File: config.mk
export PLATFORM = ihp-sg13g2
export DESIGN_NAME = fetch_unit
export DESIGN_NICKNAME = d
export VERILOG_FILES = /design/src/rtl/fetch_unit.sv
export SDC_FILE = /design/constraint.sdc
export NUM_CORES = 1
export LEC_CHECK = 0
export BUFFER_PORTS_ARGS = -buffer_cell sg13g2_buf_2
export CAP_MARGIN = 25
export CORE_MARGIN = 20
export CORE_UTILIZATION = 30
export CTS_CLUSTER_SIZE = 4
export DETAILED_ROUTE_END_ITERATION = 7
export PLACE_DENSITY = 0.46
export SYNTH_ARGS = -nofsm -noshare
export SYNTH_HDL_FRONTEND = slang
export SYNTH_SLANG_ARGS = --single-unit
File: constraint.sdc
create_clock -name clk -period 1.8 [get_ports clk]
set_input_delay 0.09 -clock clk [delete_from_list [all_inputs] [get_ports clk]]
set_output_delay 0.09 -clock clk [all_outputs]
set_load 0.05 [all_outputs]
File: src/rtl/fetch_unit.sv
// -----------------------------------------------------------------------------
// fetch_unit
// Instruction fetch stage: holds the program counter, reads one 32-bit word per
// cycle from a combinational program memory, and registers it into the IF/ID
// pipeline register. Handles stall, flush and branch redirect, and enters a
// sticky FAULT state on an illegal fetch address until reset.
//
// Parameters
//   RESET_PC      PC value loaded on reset
//   MEM_BYTES     program memory size in bytes (legal addresses: word aligned,
//                 at most MEM_BYTES-4)
//
// Ports
//   clk           clock, all state changes on its rising edge
//   rst           synchronous active-high reset
//   stall         hold PC, IF/ID and fetch_count
//   flush         load a bubble into IF/ID, PC unchanged
//   branch_taken  redirect PC to branch_target
//   branch_target redirect byte address
//   imem_addr     byte address to program memory (equals PC)
//   imem_data     instruction word returned for imem_addr, same cycle
//   if_id_pc      PC of the registered instruction (0 for a bubble)
//   if_id_instr   registered instruction (NOP for a bubble)
//   if_id_valid   high when IF/ID carries a real fetched instruction
//   fault         high while in FAULT
//   fault_addr    offending byte address captured on fault entry
//   fetch_count   number of valid instructions delivered into IF/ID
// -----------------------------------------------------------------------------
module fetch_unit #(
  parameter logic [31:0] RESET_PC  = 32'h0000_0000,
  parameter int          MEM_BYTES = 1024
) (
  input  logic        clk,
  input  logic        rst,
  input  logic        stall,
  input  logic        flush,
  input  logic        branch_taken,
  input  logic [31:0] branch_target,
  output logic [31:0] imem_addr,
  input  logic [31:0] imem_data,
  output logic [31:0] if_id_pc,
  output logic [31:0] if_id_instr,
  output logic        if_id_valid,
  output logic        fault,
  output logic [31:0] fault_addr,
  output logic [31:0] fetch_count
);

  typedef enum logic {
    RUN   = 1'b0,
    FAULT = 1'b1
  } state_t;

  localparam logic [31:0] NOP       = 32'h0000_0013;
  localparam logic [31:0] LAST_WORD = 32'(MEM_BYTES - 4);

  function automatic logic is_legal(input logic [31:0] addr);
    return (addr[1:0] == 2'b00) && (addr <= LAST_WORD);
  endfunction

  state_t      state, state_next;
  logic [31:0] pc, pc_next;
  logic [31:0] pc_plus4;
  logic [31:0] if_id_pc_next;
  logic [31:0] if_id_instr_next;
  logic        if_id_valid_next;
  logic [31:0] fault_addr_next;
  logic [31:0] fetch_count_next;
  // Set when the last legal word has just been delivered; the following edge
  // commits the FAULT entry without fetching anything further.
  logic        end_pending, end_pending_next;

  assign pc_plus4  = pc + 32'd4;
  assign imem_addr = pc;
  assign fault     = (state == FAULT);

  // NOTE: every output of this block gets a default first, so no path leaves a
  // variable unassigned and no latch is inferred.
  always_comb begin
    state_next       = state;
    pc_next          = pc;
    if_id_pc_next    = if_id_pc;
    if_id_instr_next = if_id_instr;
    if_id_valid_next = if_id_valid;
    fault_addr_next  = fault_addr;
    fetch_count_next = fetch_count;
    end_pending_next = end_pending;

    unique case (state)
      RUN: begin
        if (end_pending) begin
          state_next       = FAULT;
          fault_addr_next  = pc_plus4;
          end_pending_next = 1'b0;
          if_id_pc_next    = 32'h0;
          if_id_instr_next = NOP;
          if_id_valid_next = 1'b0;
        end else if (branch_taken) begin
          if (is_legal(branch_target)) begin
            pc_next = branch_target;
          end else begin
            state_next      = FAULT;
            fault_addr_next = branch_target;
          end
          if_id_pc_next    = 32'h0;
          if_id_instr_next = NOP;
          if_id_valid_next = 1'b0;
        end else if (stall) begin
          // Everything holds; flush is deliberately ignored while stalled.
        end else if (flush) begin
          if_id_pc_next    = 32'h0;
          if_id_instr_next = NOP;
          if_id_valid_next = 1'b0;
        end else begin
          if_id_pc_next    = pc;
          if_id_instr_next = imem_data;
          if_id_valid_next = 1'b1;
          fetch_count_next = fetch_count + 32'd1;
          if (is_legal(pc_plus4)) begin
            pc_next = pc_plus4;
          end else begin
            end_pending_next = 1'b1;
          end
        end
      end

      FAULT: begin
        if_id_pc_next    = 32'h0;
        if_id_instr_next = NOP;
        if_id_valid_next = 1'b0;
      end

      default: begin
        state_next = RUN;
      end
    endcase
  end

  // NOTE: sequential state uses non-blocking assignments so every register
  // samples the values from before the edge, independent of statement order.
  always_ff @(posedge clk) begin
    if (rst) begin
      state       <= RUN;
      pc          <= RESET_PC;
      if_id_pc    <= 32'h0;
      if_id_instr <= NOP;
      if_id_valid <= 1'b0;
      fault_addr  <= 32'h0;
      fetch_count <= 32'h0;
      end_pending <= 1'b0;
    end else begin
      state       <= state_next;
      pc          <= pc_next;
      if_id_pc    <= if_id_pc_next;
      if_id_instr <= if_id_instr_next;
      if_id_valid <= if_id_valid_next;
      fault_addr  <= fault_addr_next;
      fetch_count <= fetch_count_next;
      end_pending <= end_pending_next;
    end
  end

endmodule

==> impl_metrics.tcl, run 1 <==
set metrics [dict create \
    power_switching_w 0.00157 \
    final_common_cell "buf_2" \
    path_delay_family "simple AND/OR/NAND/NOR gates" \
    slew-limit-headroom_pct 84.7 \
    dp_hpwl_mm 29.7 \
    fin_nets 1460 \
    fin_ws_ns 0.169 \
    ys_seq_area_share_pct 55.4 \
    fin_crit_sh_pct 90.6 \
    final_cell_mix "241 x buf_2, 163 x dfrbpq_1, 163 x tiehi" \
    p_clk_share_pct 41.1 \
    drv_fanout 1 \
    p_leak_nw 1780 \
    critical_path_peak_fanout 6 \
    arrival_ns 1.87 \
    first_iter_violations 206 \
    via_count 7177 \
    routed-wl-metal4_um 290 \
    ir_drop_mv 5.29 \
    crit_required_ns 2.04 \
    yosysTopAreaCellShare_pct 55.4 \
    placedInstanceArea_um2 17900 \
    hold_ws_ns 0.0166 \
    wl_per_cell_um 26.8 \
    grt_pass1_wl_mm 56.5 \
    first_pass_iters 4 \
    layout-drive-gt1-share_pct 21.8 \
    grt_pass1_vias 7963 \
    outcome "complete, but fails checks" \
    ios 231 \
    drt-metal2-wl_mm 19.1 \
    cp_num_buf_inv 2 \
    drv_slew 0 \
    cts-root-buf "buf_8" \
    port-buffer-count 230 \
    wl_metal3_mm 17.8 \
    die_w_um 259 \
    path_clk_slew_ns 0.03 \
    rsz0062_at_grt "no" \
    diodes 0 \
    synth_ff_type "dfrbpq_1" \
    final-setup-viol-count 0 \
    finalSetupTns_ns 0 \
    endpoint_kind "flip-flop" \
    via_per_inst 5.16 \
    htree_levels 5 \
    fin_skew_ns 0.00615 \
    place_ws_ns 0.0780 \
    clock_sinks 163 \
    power_density_nw_per_um2 460 \
    max_stage_delay_ns 0.26 \
    worstSetupPathType "reg -> reg" \
    hold_viol 0 \
    syn_area_um2 14400 \
    worstMarginPinSlew_ns 0.383 \
    hp-class "in -> reg" \
    p_seq_share_pct 53.1 \
    comb_power_share_pct 5.8 \
    drv_cap 0 \
    gp_congestion 0.562 \
    cts_tree "built" \
    die_area_um2 67200 \
    synthTopCellsByArea "dfrbpq_1 55%, nor2_1 7.0%, a22oi_1 4.6%" \
    final_area_um2 20400 \
    syn_avg_cell_area_um2 16.9 \
    grt_max_degree 17 \
    synth_cells 851 \
    critPathLaunchType "flip-flop" \
    grt_overflow 0 \
    fmax_mhz 613 \
    start_util_pct 30.6 \
    tap_cells 0 \
    drt-total-wl_mm 37.2 \
    drc_errors 0 \
    cts_buffers 49 \
    violations "fanout limit" \
    intPower_w 0.00782 \
    cts_max_path_buffers 3 \
    die_h_um 259 \
    finalCriticalPeriod_ns 1.63 \
    yosysTopAreaCell "dfrbpq_1" \
    yosys_warnings 1 \
    p_sw_share_pct 16.7 \
    rows 57 \
    core_um2 47200 \
    clk_latency_ns 0.37 \
    grt_use_total_pct 7.33 \
    synth-seq-cells 163 \
    crit_path_top_delay_cell "and4_2" \
    path_cells "buf_1 -> and4_2 -> and4_1 -> o21ai_1 -> a221oi_1 -> buf_1 -> a21oi_2 -> or2_1 -> o21ai_1" \
    postRouteAntennaNets 0 \
    syn_to_final_growth_pct 41.5 \
    grt_antenna_before_repair 0 \
    ys_types 34 \
]
sequential cells by signal, indices dropped and copies added, names as in the netlist:
register     cells
end_pending      1
fault_addr      32
fetch_count     32
if_id_valid      1
fault            1
if_id_instr     32
imem_addr       32
if_id_pc        32
repair_timing:
item                                    4_1_cts  5_1_grt
endpoints found under the setup margin        0       32
setup buffers                                 0        4
hold buffers                                 57        0
endpoints found under the hold margin        59        0
resized for setup                             0       11
power by group through the flow:
stage               Clock [W]  Combinational (W)  Sequential, W
floorplan                   0           0.000184        0.00512
global placement            0           0.000470        0.00503
detailed placement          0           0.000468        0.00503
CTS                   0.00395           0.000543        0.00499
global route          0.00411           0.000599        0.00499
finish                0.00386           0.000541        0.00499
through the flow:
stage / cells / total power (W) / util [%]
2_1_floorplan: 1013 / 0.00531 / -
5_1_grt: 1392 / 0.00970 / 43.3
3_3_place_gp: 1279 / 0.00550 / 37.9
6_report: 1392 / 0.00939 / 43.3
3_5_place_dp: 1279 / 0.00550 / 37.9
4_1_cts: 1388 / 0.00948 / 43.1
area by class of cell:
class,count,area (um^2)
repair buffers,411,3990
multi-input cells,596,5680
inverters,7,38.1
fillers,2954,26800
clock buffers,49,1500
flip-flops and latches,163,7990
clock inverters,3,16.3
tie cells,163,1180
kinds of logic after synthesis:
group           synth area share, %
buf+inv                        5.32
xor+xnor                       5.64
other cells                  0.0503
flops                          55.4
compound gates                 11.1
simple gates                   21.9
mux                           0.629
worst paths after layout:
| path | slack (ns) | cells past startpoint | startpoint | to |
|---|---|---|---|---|
| max reg2reg | 0.17 | 9 | imem_addr[8] | imem_addr[3] |
| min reg2reg | 0.29 | 2 | fault_addr[8] | fault_addr[8] |
| min | 0.02 | 5 | branch_target[18] | fault_addr[18] |
| max | 0.17 | 9 | imem_addr[8] | imem_addr[3] |
tightest hold or removal path: stages:
cell,delay (ns)
buf_2,0.06
nor2_1,0.06
a21oi_1,0.04
nand2_1,0.04
a21oi_1,0.05
cells in the mapped netlist (all sizes together), types with 6 or more instances:
cell / count
dfrbpq: 163
nor2: 139
buf: 84
nand2: 84
a21oi: 70
a22oi: 61
xor2: 41
and2: 40
nand3: 28
o21ai: 25
nand4: 16
nor3: 15
xnor2: 15
nor4: 12
nand2b: 10
and3: 7
inv: 7
nor2b: 7
and4: 6
routing by layer:
metal / part of all wire, % / vias to the layer above / GRT usage [%]
Metal3: 48 / 44 / 12.9
Metal1: - / 3923 / -
Metal5: 0 / - / 0
Metal4: 0.78 / 0 / 0.102
Metal2: 51 / 3210 / 16.7
Note: power is estimated with default switching activity, not from simulation.
==> run 2: changes to the inputs <==
CELL_PAD_IN_SITES_DETAIL_PLACEMENT = 1   (was default)
CELL_PAD_IN_SITES_GLOBAL_PLACEMENT = 2   (was default)
PLACE_DENSITY = 0.68   (was 0.46)
==> run 2 against run 1 <==
The run still ends with fanout limit unresolved. Die area is the same. Clock power about the same. First-iteration DRC count shrank 8.3%. Non-clock buffer count decreased by 4. Wire length is 5.9% higher. Global-route usage up 0.33 points. Sequential power about the same. Worst setup slack worse by 0.036 ns. Hold slack better by 0.0042 ns. Critical path type is now in -> reg. Critical endpoint is now imem_addr[6]. Largest cell class unchanged.
==> impl_metrics.tcl, run 2 (synthesis gave the netlist of run 1 again) <==
set metrics [dict create \
    diodes 0 \
    min-delay-start "branch_target[26]" \
    start_util_pct 30.6 \
    cts_tree "built" \
    fin_ws_ns 0.133 \
    finalCriticalPeriod_ns 1.67 \
    clk_latency_ns 0.37 \
    rr_endpoint "imem_addr[7]" \
    place_ws_ns 0.0847 \
    endpoint_kind "flip-flop" \
    critPathLaunchType "primary input" \
    drt-metal2-wl_mm 20.9 \
    rows 57 \
    cts_buffers 49 \
    ir_drop_mv 10.1 \
    critical_path_peak_fanout 6 \
    timing.rr.start "imem_addr[23]" \
    hold_end "fault_addr[26]" \
    drv_slew 0 \
    power_density_nw_per_um2 463 \
    layout-drive-gt1-share_pct 22.0 \
    wl_per_cell_um 28.4 \
    wl_metal3_mm 18.5 \
    hold_ws_ns 0.0208 \
    slew-limit-headroom_pct 84.1 \
    path_clk_slew_ns 0.03 \
    cts_max_path_buffers 3 \
    final_common_cell "buf_2" \
    gp_congestion 0.576 \
    crit_required_ns 2.04 \
    drv_fanout 1 \
    port-buffer-count 230 \
    fin_nets 1456 \
    routed-wl-metal4_um 73 \
    grt_overflow 0 \
    clock_sinks 163 \
    fmax_mhz 600 \
    violations "fanout limit" \
    worstSetupPathType "in -> reg" \
    drc_errors 0 \
    final-setup-viol-count 0 \
    grt_max_degree 17 \
    final_cell_mix "244 x buf_2, 163 x dfrbpq_1, 163 x tiehi" \
    die_w_um 259 \
    grt_use_total_pct 7.66 \
    arrival_ns 1.91 \
    grt_antenna_before_repair 0 \
    first_iter_violations 189 \
    hp-class "in -> reg" \
    hold_viol 0 \
    ios 231 \
    rr_worst_depth 9 \
    via_count 7091 \
    tap_cells 0 \
    core_um2 47200 \
    postRouteAntennaNets 0 \
    cts-root-buf "buf_8" \
    drv_cap 0 \
    reg2reg_slack_ns 0.14 \
    dp_hpwl_mm 31.2 \
    min_path_cells 5 \
    fin_crit_sh_pct 92.6 \
    grt_pass1_vias 7989 \
    outcome "complete, but fails checks" \
    fin_skew_ns 0.00598 \
    first_pass_iters 4 \
    p_leak_nw 1680 \
    worstMarginPinSlew_ns 0.398 \
    drt-total-wl_mm 39.4 \
    syn_to_final_growth_pct 41.0 \
    die_h_um 259 \
    via_per_inst 5.11 \
    top_layer_used "Metal4" \
    die_area_um2 67200 \
    grt_pass1_wl_mm 59.1 \
    htree_levels 5 \
]
==> run 2: cell count changes in the layout (fill, tap and decap cells not counted), sizes merged <==
cell         change
dlygate4sd3      -4
==> run 2: worst max-delay path, stage by stage <==
cell           delay (ns)
dlygate4sd3_1        0.36
buf_2                0.08
nor4_1               0.21
nand4_1              0.26
o21ai_1              0.18
and3_1               0.21
a221oi_1             0.11
buf_1                0.18
o21ai_1              0.16
o21ai_1              0.06
==> run 2: worst max path at each step <==
stage	endpoint	slack [ns]	start
3_5_place_dp	imem_addr[15]	0.08	imem_addr[4]
6_report	imem_addr[6]	0.13	branch_target[23]
5_1_grt	imem_addr[7]	-0.008	imem_addr[23]
2_1_floorplan	imem_addr[30]	0.02	imem_addr[17]
4_1_cts	imem_addr[7]	0.06	imem_addr[7]
3_3_place_gp	imem_addr[15]	0.09	imem_addr[7]
==> run 2: timing repair <==
item                                    CTS  global route
endpoints found under the setup margin    0            34
hold buffers                             53             0
resized for setup                         0             9
setup buffers                             0             5
hold endpoints to repair                 55             0
==> run 2: area by class of cell <==
cell class	count	area [um^2]
repair buffers	407	3920
fillers	3310	26800
flip-flops and latches	163	7990
clock inverters	3	16.3
multi-input cells	596	5680
inverters	7	38.1
tie cells	163	1180
clock buffers	49	1500
==> run 2: metrics by stage <==
stage          total power [W]  instance area [um^2]  setup TNS (ns)  utilization (%)  cells
6_report               0.00941                 20300               0             43.1   1388
5_1_grt                0.00971                 20300        -0.00828             43.1   1388
4_1_cts                0.00950                 20200               0             42.9   1383
3_5_place_dp           0.00550                 17900               0             37.9   1278
3_3_place_gp           0.00550                 17900               0             37.9   1278
2_1_floorplan          0.00531                 15600               0                -   1013
==> run 2: per-layer routing <==
metal	up-vias	track usage [%]
Metal5	-	0
Metal2	3141	18.1
Metal1	3927	-
Metal4	0	0
Metal3	23	13.0
==> run 2: power by group <==
group / switching, W / internal [W] / total [W]
logic: 0.000337 / 0.000205 / 0.000542
clock network: 0.00124 / 0.00264 / 0.00388
registers: 0.0000206 / 0.00497 / 0.00499
total: 0.00160 / 0.00781 / 0.00941
==> run 3: changes to the inputs <==
CELL_PAD_IN_SITES_DETAIL_PLACEMENT = 2   (was 1)
CORE_MARGIN = default   (was 20)
==> run 3 against run 2 <==
The run still ends with fanout limit unresolved. Total power increased by 0.22%. Flip-flop and latch count unchanged. Wire length increased by 3.9%. Critical path depth decreased by 1. Die area decreased by 3.8%. Worst setup slack got worse by 0.0036 ns. Core utilization decreased by 0.085 points. Global-route usage increased by 0.59 points. Sequential power about the same. Clock skew increased by 0.0027 ns. Final area decreased by 0.20%. Hold slack about the same. Largest cell class unchanged. Largest power group unchanged. Highest routed layer unchanged.
==> impl_metrics.tcl, run 3 (synthesis gave the netlist of run 1 again) <==
set metrics [dict create \
    cp.depth 9 \
    rows 57 \
    diodes 0 \
    final_cell_mix "247 x buf_2, 163 x dfrbpq_1, 163 x tiehi" \
    cts-root-buf "buf_8" \
    power_density_nw_per_um2 465 \
    hp-class "in -> reg" \
    power_switching_w 0.00162 \
    endpoint_kind "flip-flop" \
    clock_sinks 163 \
    p_leak_nw 1770 \
    crit_required_ns 2.03 \
    cp_num_buf_inv 2 \
    critPathLaunchType "flip-flop" \
    fin_crit_sh_pct 92.8 \
    worstMarginPinSlew_ns 0.270 \
    grt_overflow 0 \
    ir_drop_mv 10.9 \
    p_clk_share_pct 41.3 \
    min_path_cells 5 \
    core_um2 47200 \
    hold_viol 0 \
    fmax_mhz 599 \
    fin_nets 1447 \
    layout-drive-gt1-share_pct 22.6 \
    min-delay-start "branch_target[21]" \
    grt_max_degree 17 \
    outcome "complete, but fails checks" \
    first_pass_iters 4 \
    die_h_um 254 \
    drc_errors 0 \
    start_util_pct 30.6 \
    path_clk_slew_ns 0.03 \
    slew-limit-headroom_pct 89.2 \
    grt_antenna_before_repair 0 \
    cts_buffers 49 \
    finalCriticalPeriod_ns 1.67 \
    port-buffer-count 230 \
    final_common_cell "buf_2" \
    rr_worst_depth 9 \
    worstSetupPathType "reg -> reg" \
    path_delay_family "simple AND/OR/NAND/NOR gates" \
    drv_fanout 1 \
    intPower_w 0.00782 \
    timing.rr.start "imem_addr[9]" \
    cts_tree "built" \
    die_w_um 254 \
    cts_max_path_buffers 3 \
    crit_path_top_delay_cell "and4_2" \
    first_iter_violations 242 \
    p_seq_share_pct 52.9 \
    die_area_um2 64600 \
    gp_congestion 0.575 \
    arrival_ns 1.91 \
    comb_power_share_pct 5.9 \
    grt_pass1_wl_mm 61.4 \
    tap_cells 0 \
    ios 231 \
    drv_slew 0 \
    grt_pass1_vias 8299 \
    drt-total-wl_mm 41.0 \
    violations "fanout limit" \
    drv_cap 0 \
    final-setup-viol-count 0 \
    htree_levels 5 \
    fin_skew_ns 0.00869 \
    dp_hpwl_mm 31.5 \
    startpoint "imem_addr[9]" \
    postRouteAntennaNets 0 \
    wl_per_cell_um 29.7 \
    max_stage_delay_ns 0.24 \
    grt_use_total_pct 8.25 \
    fin_ws_ns 0.129 \
    p_sw_share_pct 17.2 \
    place_ws_ns 0.0104 \
    finalSetupTns_ns 0 \
    syn_to_final_growth_pct 40.7 \
    hold_ws_ns 0.0208 \
    rsz0062_at_grt "no" \
    path_cells "buf_2 -> and4_2 -> and4_1 -> o21ai_1 -> a221oi_1 -> buf_2 -> a21oi_2 -> or2_2 -> o21ai_1" \
    via_per_inst 5.29 \
    clk_latency_ns 0.37 \
    via_count 7301 \
    critical_path_peak_fanout 6 \
]
run 3: cell types whose count changed in the layout (fill, tap and decap cells not counted), sizes merged:
cell,before,now
buf,403,392
dlygate4sd3,53,55
run 3: path summary, 6_finish.rpt:
check	endpoint	slack, ns
min reg2reg	fault_addr[8]	0.29
min	fault_addr[21]	0.02
max reg2reg	imem_addr[3]	0.13
max	imem_addr[3]	0.13
run 3: area by class of cell:
| class | count | area [um^2] |
|---|---|---|
| fillers | 3119 | 26900 |
| repair buffers | 398 | 3880 |
| clock buffers | 49 | 1500 |
| tie cells | 163 | 1180 |
| clock inverters | 3 | 16.3 |
| inverters | 7 | 38.1 |
| flip-flops and latches | 163 | 7990 |
| multi-input cells | 596 | 5680 |
run 3: worst reg2reg max path: stages (launching register included):
cell      delay [ns]
dfrbpq_1        0.23
buf_2           0.14
and4_2          0.24
and4_1          0.18
o21ai_1         0.08
a221oi_1        0.13
buf_2           0.15
a21oi_2         0.07
or2_2           0.20
o21ai_1         0.12
run 3: routing by layer:
metal / routed length, um / vias to the layer above / global-route usage [%]
Metal1: - / 3907 / -
Metal5: 0 / - / 0
Metal4: 193 / 0 / 0.0736
Metal2: 21800 / 3366 / 19.6
Metal3: 19000 / 28 / 13.9
run 3: power groups by stage:
stage | clock [W] | combinational [W] | sequential [W]
final | 0.00389 | 0.000552 | 0.00499
after global routing | 0.00414 | 0.000605 | 0.00499
after CTS | 0.00396 | 0.000544 | 0.00499
after detailed placement | 0 | 0.000471 | 0.00503
after global placement | 0 | 0.000467 | 0.00503
after floorplan | 0 | 0.000184 | 0.00512
run 3: per-stage QoR:
| step | utilization (%) | total power (W) | cell area [um^2] | std cells |
|---|---|---|---|---|
| floorplan | - | 0.00531 | 15600 | 1013 |
| global placement | 37.7 | 0.00550 | 17800 | 1269 |
| detailed placement | 37.7 | 0.00550 | 17800 | 1269 |
| CTS | 42.9 | 0.00950 | 20200 | 1376 |
| global route | 43.0 | 0.00973 | 20300 | 1379 |
| finish | 43.0 | 0.00944 | 20300 | 1379 |
run 3: repair_timing:
item,in CTS,in global routing
setup endpoints to repair,0,53
setup buffers,0,3
hold buffers,55,0
resized for setup,0,17
endpoints found under the hold margin,57,0
